<file path="src/rtl/plab3_mem_domain_guard.sv">
// plab3_mem_domain_guard: security filter between a blocking L1 cache memory
// port and main memory. It handles one line request at a time. A non-secure
// request that targets the secure address window is answered locally with
// fail=1 and never reaches memory. Every other request is forwarded, and the
// memory response is relayed back to the cache.
// Optional feature: define PLAB3_MEM_DOMAIN_GUARD_VIOLATION_CNT_EN to add a
// saturating 16-bit count of denied requests (viol_count).
module plab3_mem_domain_guard #(
    parameter int              p_opaque_nbits = 8,
    parameter int              abw            = 32,
    parameter int              clw            = 128,
    parameter logic [abw-1:0]  p_sec_base     = 'h0000_1000,
    parameter logic [abw-1:0]  p_sec_bound    = 'h0000_2000,
    localparam int             lw             = $clog2(clw/8),
    localparam int             req_nbits      = 3 + p_opaque_nbits + abw + lw + clw,
    localparam int             resp_nbits     = 3 + p_opaque_nbits + 2 + lw + clw
) (
    input  logic                  clk,
    input  logic                  reset,
    input  logic [req_nbits-1:0]  cmemreq_msg,
    input  logic                  cmemreq_val,
    output logic                  cmemreq_rdy,
    input  logic                  cmemreq_domain,
    output logic [resp_nbits-1:0] cmemresp_msg,
    output logic                  cmemresp_val,
    input  logic                  cmemresp_rdy,
    output logic                  cmemresp_domain,
    output logic                  fail,
    output logic [req_nbits-1:0]  memreq_msg,
    output logic                  memreq_val,
    input  logic                  memreq_rdy,
    output logic                  memreq_domain,
    input  logic [resp_nbits-1:0] memresp_msg,
    input  logic                  memresp_val,
    output logic                  memresp_rdy
`ifdef PLAB3_MEM_DOMAIN_GUARD_VIOLATION_CNT_EN
    ,
    output logic [15:0]           viol_count
`endif
);

    typedef enum logic [2:0] {IDLE, FWD, WAIT, RESP, DENY} state_t;

    state_t                state, state_next;
    logic [req_nbits-1:0]  req_reg;
    logic                  dom_reg;
    logic [resp_nbits-1:0] resp_reg;

    logic [abw-1:0]        in_addr;
    logic                  violating;
    logic                  accept;
    logic [resp_nbits-1:0] deny_msg;

    // The window test is an unsigned compare on the full address. An empty
    // window (base >= bound) can never match.
    assign in_addr   = cmemreq_msg[clw+lw +: abw];
    assign violating = !cmemreq_domain && (in_addr >= p_sec_base) && (in_addr < p_sec_bound);
    assign accept    = cmemreq_val && cmemreq_rdy;

    // A local denial echoes the request type and opaque. Test, len and data are zero.
    assign deny_msg = {req_reg[req_nbits-1 -: 3+p_opaque_nbits], 2'b00, {lw{1'b0}}, {clw{1'b0}}};

    // State register; reset abandons any transaction in flight.
    always_ff @(posedge clk or negedge reset) begin
        if (!reset) state <= IDLE;
        else        state <= state_next;
    end

    // Next-state logic: one transaction in flight; each response returns to IDLE.
    always_comb begin
        state_next = state;
        case (state)
            IDLE:    if (accept)       state_next = violating ? DENY : FWD;
            FWD:     if (memreq_rdy)   state_next = WAIT;
            WAIT:    if (memresp_val)  state_next = RESP;
            RESP:    if (cmemresp_rdy) state_next = IDLE;
            DENY:    if (cmemresp_rdy) state_next = IDLE;
            default:                   state_next = IDLE;
        endcase
    end

    // Capture the request on accept and the memory response in WAIT.
    always_ff @(posedge clk or negedge reset) begin
        if (!reset) begin
            req_reg  <= '0;
            dom_reg  <= 1'b0;
            resp_reg <= '0;
        end else begin
            if (accept) begin
                req_reg <= cmemreq_msg;
                dom_reg <= cmemreq_domain;
            end
            if (state == WAIT && memresp_val) resp_reg <= memresp_msg;
        end
    end

    // Outputs decode from state and registers only. The reset term in
    // cmemreq_rdy keeps the cache from handing over a request while the
    // guard is held in reset.
    always_comb begin
        cmemreq_rdy     = (state == IDLE) && reset;
        memreq_val      = (state == FWD);
        memreq_msg      = req_reg;
        memreq_domain   = (state == FWD) && dom_reg;
        memresp_rdy     = (state == WAIT);
        cmemresp_val    = (state == RESP) || (state == DENY);
        cmemresp_msg    = (state == DENY) ? deny_msg : resp_reg;
        cmemresp_domain = cmemresp_val && dom_reg;
        fail            = (state == DENY);
    end

`ifdef PLAB3_MEM_DOMAIN_GUARD_VIOLATION_CNT_EN
    // Saturating count of denied requests.
    always_ff @(posedge clk or negedge reset) begin
        if (!reset)                                  viol_count <= '0;
        else if (accept && violating && viol_count != 16'hFFFF) viol_count <= viol_count + 16'd1;
    end
`endif

endmodule

</file>
<file path="config.mk">
export PLATFORM = ihp-sg13g2
export DESIGN_NAME = plab3_mem_domain_guard
export DESIGN_NICKNAME = d
export VERILOG_FILES = /design/src/rtl/plab3_mem_domain_guard.sv
export SDC_FILE = /design/constraint.sdc
export NUM_CORES = 1
export LEC_CHECK = 0
export BUFFER_PORTS_ARGS = -buffer_cell sg13g2_buf_2
export CAP_MARGIN = 10
export CORE_ASPECT_RATIO = 0.8
export CORE_UTILIZATION = 40
export CTS_CLUSTER_DIAMETER = 40
export DETAILED_ROUTE_END_ITERATION = 8
export GPL_ROUTABILITY_DRIVEN = 0
export PLACE_DENSITY = 0.72
export SLEW_MARGIN = 10
export SYNTH_ARGS = -nofsm -noshare
export SYNTH_HDL_FRONTEND = slang
export SYNTH_SLANG_ARGS = --single-unit
</file>
<file path="constraint.sdc">
create_clock -name clk -period 0.9 [get_ports clk]
set_input_delay 0.09 -clock clk [delete_from_list [all_inputs] [get_ports clk]]
set_output_delay 0.09 -clock clk [all_outputs]
set_load 0.005 [all_outputs]
</file>
==> results of run 1 <==
-- cells by family after synthesis --
group	after synthesis	synth area share, %
multiplexers	334	24.5
flip-flops	324	64.1
AND/OR/NAND/NOR	158	5.92
buffers and inverters	57	5.30
AO/OA/AOI/OAI	6	0.264
-- synthesized netlist by cell type, types with 2 or more instances --
| cell type | instances | area share [%] |
|---|---|---|
| or4_1 | 2 | 0.12 |
| dfrbpq_1 | 324 | 64 |
| nand2b_1 | 4 | 0.15 |
| mux2_1 | 334 | 24 |
| a21o_1 | 3 | 0.15 |
| buf_2 | 16 | 0.59 |
| nor2b_1 | 135 | 4.9 |
| buf_8 | 8 | 0.76 |
| o21ai_1 | 2 | 0.073 |
| nand2_2 | 2 | 0.088 |
| nor4_1 | 3 | 0.13 |
| buf_4 | 13 | 0.76 |
| nand3_1 | 2 | 0.073 |
| and2_1 | 4 | 0.15 |
| nor3_1 | 2 | 0.073 |
| buf_16 | 17 | 3.1 |
-- power by group through the flow --
| stage | registers [mW] | logic, mW | clock network (mW) |
|---|---|---|---|
| 5_1_grt | 32.9 | 21.0 | 21.3 |
| 3_3_place_gp | 31.9 | 16.1 | 0 |
| 2_1_floorplan | 31.3 | 8.63 | 0 |
| 4_1_cts | 32.0 | 18.6 | 20.5 |
| 6_report | 32.4 | 19.9 | 20.6 |
| 3_5_place_dp | 32.0 | 16.3 | 0 |
-- per-stage QoR --
stage / std cells / setup WS, ns
after global routing: 2123 / -0.455
after detailed placement: 1659 / -0.344
after CTS: 2117 / -0.384
final: 2123 / -0.346
after floorplan: 879 / -0.118
after global placement: 1656 / -0.197
-- area by class of cell --
cell class / instances / area share (%)
sequential: 324 / 36.1
timing repair buffer: 1183 / 35.9
multi-input combinational: 498 / 18.2
clock buffer: 94 / 9.35
clock inverter: 22 / 0.388
inverter: 2 / 0.0412
-- how the worst max path moves through the flow --
stage | startpoint | end | slack [ns] | depth (start not counted)
after floorplan | state[0] | memreq_msg[164] | -0.12 | 8
after global placement | state[2] | memreq_msg[100] | -0.20 | 7
after detailed placement | state[2] | memreq_msg[88] | -0.34 | 8
after CTS | state[2] | cmemresp_msg[135] | -0.38 | 6
after global routing | state[2] | cmemresp_msg[6] | -0.46 | 8
final | state[2] | cmemresp_msg[73] | -0.35 | 8
-- worst register-to-register path: cells and delay by family (launching register included) --
kind                   cells  stage delay (ns)
buffers and inverters      7             0.58
muxes                      1             0.17
and+or+nand+nor            2             0.19
DFF                        1             0.18
-- layout by cell type, fill, tap and decap left out --
cell type and count:
dfrbpq_2 3, buf_8 74, nor2b_2 110, nand3_1 2
nand2_2 2, nand4_1 1, nor4_1 2, nor2b_1 25
mux2_1 334, and3_2 1, inv_2 8, nor4_2 1
nor3_1 1, nand2b_1 4, a21o_1 3, dlygate4sd3_1 323
nor3_2 1, a21oi_1 1, inv_1 8, dfrbpq_1 321
or4_1 2, buf_16 136, and4_1 1, and2_2 1
nor2_2 1, and2_1 3, buf_1 48, buf_2 685
buf_4 11, inv_4 8, o21ai_1 2
-- per-layer routing --
layer | vias to the layer above | GRT usage [%] | routed length (µm)
Metal5 | - | 0 | 13
Metal4 | 2 | 0.729 | 3540
Metal3 | 386 | 17.7 | 31900
Metal2 | 6235 | 34.5 | 48900
Metal1 | 5792 | - | -
-- what timing repair did --
item,CTS,global route
resized for setup,177,110
hold buffers,323,0
setup endpoints to repair,474,475
hold endpoints to repair,323,0
setup buffers,19,8
pin swaps,8,2
==> results.txt, run 1 <==
* Path type of the worst min-delay path: input port to flop
- Post-route setup slack: -0.346 ns
- Worst slack on hold paths: 0.0906 ns
- Master of the slowest instance on the critical path: dfrbpq_2
* Max Buffers Root-to-Sink: 3
- STA puts the critical path data required time at 0.81 ns.
- Num ports: 654
- The multi-input combinational cells in the finished layout cover a total of 0.00801 mm².
- For this configuration, the core starts out at a cell density of 40.7%.
* Share of post-route cells with drive strength above 1: 49.1%
* Pins over their fanout limit: 1
* Buffers added on ports: 653
- Remaining number of nets flagged by the antenna check after routing: 0
- Stage delay of the slowest cell on the critical path: 0.18 ns
- Number of maximum-capacitance violations: 0
- Overall die width: 313 µm
- Clock latency of the later-clocked register in the worst-skew pair: 0.31 ns
- Routed wire length: 84.4 mm
- The analysis attributes to cell leakage a power of 1680 nW.
- Hold Path Depth: 4
* RSZ-0062 raised after global routing: true
- Detailed placer's ending HPWL: 53.1 mm
* CTS clock-pin slew for the worst setup and hold paths: 0.02 ns
- Pwr per Cell Area: 1660 mW/mm²
- After the first detailed-routing iteration, the DRC count stood at 848.
- Number of search-and-repair iterations in the first detailed-routing pass: 4
- Worst setup path class: flop to primary output
* Fraction of power spent switching nets: 22.0%
- Sequential fraction of the synthesis area: 64.1%
* Synth-to-layout area growth: 77.5%
- The netlist uses 24 different library cells.
* Worst Reg-to-Reg Cells: 10
- For this run, the number of Yosys warnings is 1.
- Vertical extent of the die: 258 µm
* Worst Hold Endpoint: state[2]
- In this run, synthesis produced a sequential element count of 324.
- The layout has 2,143 filler cells.
- The worst hold path begins at cmemreq_msg[162].
- Die Outline Area: 0.0807 mm²
* Slew Viols, Final: 0
- The total area inside the core boundary comes to 0.0609 mm².
* Vias after detailed routing: 12,400
* TritonCTS Sinks: 324
- Dividing the detail-routed wire length by the instance count gives 39.8 µm.
- The run finished, with violations left.
- CTS HTree Levels: 4
- Top Family by Delay on Critical Path: buffers and inverters
- Clock tree from TritonCTS: done
- Flop2flop setup slack: -0.33 ns
- Together, buffers and inverters on the worst path number 6.
* Largest fanout on the critical path: 8
* Final Hold Vio Count: 0
- Reg-to-Reg Start: state[1]
- The placed instances occupy a cell area of 0.0318 mm².
- After floorplanning, the core was divided into 58 placement rows.
- Antenna violations before repair: 0
- Switching power total: 16.0 mW
- Series of cell instances along the critical path: inv_2 -> nor3_2 -> buf_2 -> buf_8 -> buf_16 -> buf_16 -> nor2b_2 -> buf_2
- Wire length of the first global-routing pass: 115 mm
- Worst setup EP type: primary output
* Grt ovf: 0
- Share of total power in sequential cells: 44.5%
- Across the VDD grid, the largest voltage drop is 49.8 mV.
- Number of global-route vias before repair: 13,000
- The average instance in the mapped netlist occupies 28.2 µm².
* Global-route usage over all layers: 12.7%
- Dividing the final minimum period by the clock period gives 138%.
- Summed over all failing endpoints, the final setup total negative slack is -123.80 ns.
- After detailed routing, the number of remaining DRC violations is 0.
- The sequential cells in the finished layout cover a total of 0.0159 mm².
- In this run the critical register-to-register path is captured at memreq_msg[115].
- Worst-margin pin slew: 0.338 ns
- Main synth FF type: dfrbpq_1
- For this run, the share of the core covered by cells in the final layout is 72.2%.
- Net Count, Synth: 1,206
- Proportion of power drawn by combinational gates: 27.2%
- The cell area that synthesis handed to floorplanning was 0.0248 mm².
* Largest net degree at the start of global routing: 17
* Final critical path time including I/O delays and setup: 1.25 ns
- Number of standard cells after synthesis: 879
- Setup violations remaining at the end of the flow were counted as 475.
* Max FFs per register: 175
- The share of total power dissipated in the clock network is 28.3%.
- Violations in the final reports: max-fanout violations, negative setup slack
- Highest achievable clock rate: 0.803 GHz
- Non-Filler Cell Area, Final: 0.0440 mm²
* Number of CTS-inserted buffers: 75
- Dividing the detail-routed via count by the number of cells gives 5.85.
- 0 antenna diodes ended up in the layout.
- For the worst setup path, the data arrival time is 1.16 ns.
* Relative slew margins: 86.5%
- Internal power comes to 56.9 mW.
- Total power of the final layout: 72.9 mW
* Setup crit start kind: flop
* CTS root buf: buf_16
* Final clock skew: 0.0120 ns
- At the end of the flow, the number of nets in the layout was 2,411.
* Tapcell count: 0
(Power assumes the default switching activity.)
==> run 2: changes to the inputs <==
--- a/config.mk
+++ b/config.mk
@@ -5,6 +5,7 @@
 export SDC_FILE = /design/constraint.sdc
 export NUM_CORES = 1
 export LEC_CHECK = 0
+export ABC_AREA = 1
 export BUFFER_PORTS_ARGS = -buffer_cell sg13g2_buf_2
 export CAP_MARGIN = 10
 export CORE_ASPECT_RATIO = 0.8
==> run 2 against run 1 <==
  * Final cell count increased by 2.9%
  * The flow still finishes with violations (max-fanout violations, negative setup slack)
  * Worst setup slack worse by 0.17 ns
  * Via count is 2.5% higher
  * First-iteration DRC count up 17%
  * Utilization rose by 1.9 points
  * Clock skew fell by 0.0038 ns
  * Largest cell class is now non-clock buffers
  * Power grew 4.2%
  * Sequential cell count unchanged
  * Critical path depth increased by 2
  * Register-to-register slack worse by 0.09 ns
  * Critical path type unchanged
==> results.txt, run 2 <==
- The flow ran to the end, but the final reports show violations.
- Violations in the final reports: max-fanout violations, negative setup slack
* Row Count: 58 (unchanged)
- Stage delay of the slowest cell on the critical path: 0.19 ns (about the same)
- Setup crit start kind: flop
- Final setup TNS: -170.07 ns (-46.27 ns)
* Top cells by area, synth: dfrbpq_1 64%, mux2_1 24%, nor2b_1 5.0%
- The die footprint is 0.0804 mm² (-0.40%).
- The final instance area came to 0.0450 mm² (+2.3%).
- The library cells used most frequently in the layout, excluding fill and tap cells, are 683 x buf_2, 326 x mux2_1, 324 x dlygate4sd3_1.
- Nets: 2,471 (+2.5%)
- Flop2flop setup slack: -0.42 ns (-0.09 ns)
- Most common cell on crit path: buf_8
* Final clock skew: 0.00818 ns (-0.00381 ns)
* Highest achievable clock rate: 0.706 GHz (-12%)
- TritonCTS Sinks: 324 (unchanged)
- Worst Reg-to-Reg Cells: 10 (unchanged)
* Pwr per Cell Area: 1690 mW/mm² (+1.9%)
- The flop and latch count out of synthesis is 324 (unchanged).
- Worst slack on hold paths: 0.103 ns (+0.0122 ns)
* Series of cell instances along the critical path: buf_8 -> nor2_2 -> nand2_2 -> inv_4 -> buf_8 -> buf_8 -> buf_16 -> buf_8 -> nor2b_1 -> buf_2
* Sequential fraction of the synthesis area: 64.4% (+0.30 points)
- By count the netlist is led by 327 x mux2_1, 324 x dfrbpq_1, 137 x nor2b_1.
- The worst hold path begins at cmemreq_val.
- Leading cell type in the layout, fill and taps excluded: buf_2
- Largest fanout on the critical path: 8 (unchanged)
- Period utilisation layout: 157% (+19 points)
- Clock latency of the later-clocked register in the worst-skew pair: 0.39 ns (+0.08 ns)
- Post-route setup slack: -0.516 ns (-0.170 ns)
- The synthesized netlist cell count is 915 (+4.1%).
- The count of nets left with antenna violations after detail routing was 0 (unchanged).
- Post-synthesis area per instance: 27.0 µm² (-4.4%)
- Total cell area at the placement stage: 0.0319 mm² (+0.23%)
- The starting density of the core was 40.6% (-0.047 points).
- Number of standard cells in the layout, taps in and fillers out: 2,184 (+2.9%)
- Netlist area before placement: 0.0247 mm² (-0.46%)
- The wire length per cell came to 40.1 µm (+0.80%).
- The worst register-to-register path begins at state[1].
* Vias per cell: 5.83 (-0.35%)
- Wire length of the first global-routing pass: 123 mm (+7.0%)
- The maximum number of pins on one net before global-route repair is 17 (unchanged).
* Net Count, Synth: 1,242 (+3.0%)
* Worst setup EP type: primary output
- Storage element area: 0.0159 mm² (unchanged)
- Worst-margin pin slew: 0.242 ns (-0.0960 ns)
- The number of antenna violations at the first check in global routing was 1 (+1).
* Combined area of the multi-input logic cells: 0.00797 mm² (-0.45%)
- The tapcell count is 0 (unchanged).
- Vias after detailed routing: 12,700 (+2.5%)
- Relative to the synthesized area, the layout overhead comes to 82.4%.
* Slew Viols, Final: 0 (unchanged)
* RSZ-0062 raised after global routing: true
- CTS HTree Levels: 4 (unchanged)
- The top-area cell type share of the netlist area came to 64.4% (+0.30 points).
* Hold Path Depth: 5 (+1)
* Most instantiated library cell after synthesis: mux2_1
- Leakage power figure: 1640 nW (-2.6%)
- The standard cell core area was 0.0607 mm² (-0.35%).
* Overall die width: 313 µm (-0.20%)
* Violation count after the first detailed-routing iteration: 994 (+17%)
- Global-route usage over all layers: 13.7% (+0.97 points)
- The peak supply drop is 44.4 mV (-11%).
- The number of library cell types mapped by synthesis was 19 (-21%).
* Final Hold Vio Count: 0 (unchanged)
- The remaining design rule violation count was 0 (unchanged).
- The total of fill cells in the finished design is 1,994 (-7.0%).
* Total power of the final layout: 76.0 mW (+4.2%)
- Max FFs per register: 175 (unchanged)
- The critical path is of the flop to primary output type.
* Syn. warnings: 1 (unchanged)
* Crit path required time: 0.81 ns (about the same)
- Grt ovf: 0 (unchanged)
* Pins over their fanout limit: 1 (unchanged)
- The count of endpoints failing setup in the final report is 476 (+0.21%).
* Num ports: 654 (unchanged)
* Final critical path time including I/O delays and setup: 1.42 ns (+0.170 ns)
- The placement-stage worst setup slack is -0.516 ns (-0.172 ns).
- Core occupancy in the finished layout: 74.1% (+1.9 points)
- The data arrival time of the worst path was 1.33 ns (+0.17 ns).
- Most area-hungry cell type in the Yosys netlist: dfrbpq_1
- TritonCTS built the clock tree.
- The endpoint identified for the worst register-to-register timing path is memreq_msg[117].
* Master of the slowest instance on the critical path: dfrbpq_2
* Buffers added on ports: 653 (unchanged)
- The fraction of final layout cells with drive strength greater than 1 is 47.3% (-1.8 points).
- Number of search-and-repair iterations in the first detailed-routing pass: 5 (+1)
* Path type of the worst min-delay path: input port to flop
- The die height came to 257 µm (-0.20%).
* Max Buffers Root-to-Sink: 3 (unchanged)
- The clock buffer count from CTS came to 75 (unchanged).
- Number of global-route vias before repair: 13,600 (+4.3%)
- The post-detailed-routing wire length came to 87.5 mm (+3.7%).
* Number of maximum-capacitance violations: 0 (unchanged)
- Among all flip-flop cells after synthesis, the most frequent one is dfrbpq_1.
- The cell count after placement is 1,711 (+3.1%).
- Relative slew margins: 90.3% (+3.8 points)
* CTS clock-pin slew for the worst setup and hold paths: 0.02 ns (about the same)
- The path with the worst hold slack has its endpoint at state[2].
- Clock tree synthesis selected as its root buffer the cell buf_8.
- The sum of net half-perimeters after detailed placement is 54.7 mm (+3.0%).
## run 2: power by group
part | switching (mW) | internal, mW | total [mW]
clock network | 5.92 | 14.5 | 20.4
logic | 8.46 | 14.6 | 23.0
registers | 3.15 | 29.3 | 32.5
## run 2: routing by layer
metal	routed length [µm]	global-route usage, %
Metal5	14	0
Metal4	4040	1.21
Metal2	49400	36.6
Metal3	34000	19.1
## run 2: cell families after synthesis
family | count (synthesis) | synth area share [%]
flip-flops | 324 | 64.4
AND/OR/NAND/NOR | 185 | 6.56
buffers and inverters | 69 | 4.66
AO/OA/AOI/OAI | 10 | 0.368
multiplexers | 327 | 24.1
## run 2: cell type report
cell class,instances,share of cell area [%]
Antenna cell,1,0.0121
Clock buffer,94,9.04
Clock inverter,22,0.335
Inverter,15,0.218
Multi-Input combinational cell,522,17.7
Sequential cell,324,35.3
Timing Repair Buffer,1206,37.4
## run 2: worst max-delay path by stage
stage,end,slack [ns],start
6_report,cmemresp_msg[121],-0.52,state[0]
5_1_grt,cmemresp_msg[121],-0.62,state[0]
4_1_cts,cmemresp_msg[79],-0.55,state[0]
3_5_place_dp,cmemresp_msg[32],-0.52,state[1]
3_3_place_gp,memreq_msg[102],-0.23,state[1]
2_1_floorplan,memreq_msg[11],-0.15,state[0]
## run 2: worst max-delay path, delay by kind of cell, from the launching register on
family | cells | cell delay [ns]
buffers and inverters | 7 | 0.55
flip-flops | 1 | 0.19
AND/OR/NAND/NOR | 3 | 0.18
## run 2: repair_timing
| action | 4_1_cts | 5_1_grt |
|---|---|---|
| hold endpoints to repair | 323 | 1 |
| endpoints found under the setup margin | 476 | 476 |
| gates cloned | 0 | 0 |
| hold buffers | 322 | 2 |
| pin swaps | 6 | 7 |
| setup buffers | 30 | 6 |
| resized for setup | 244 | 87 |
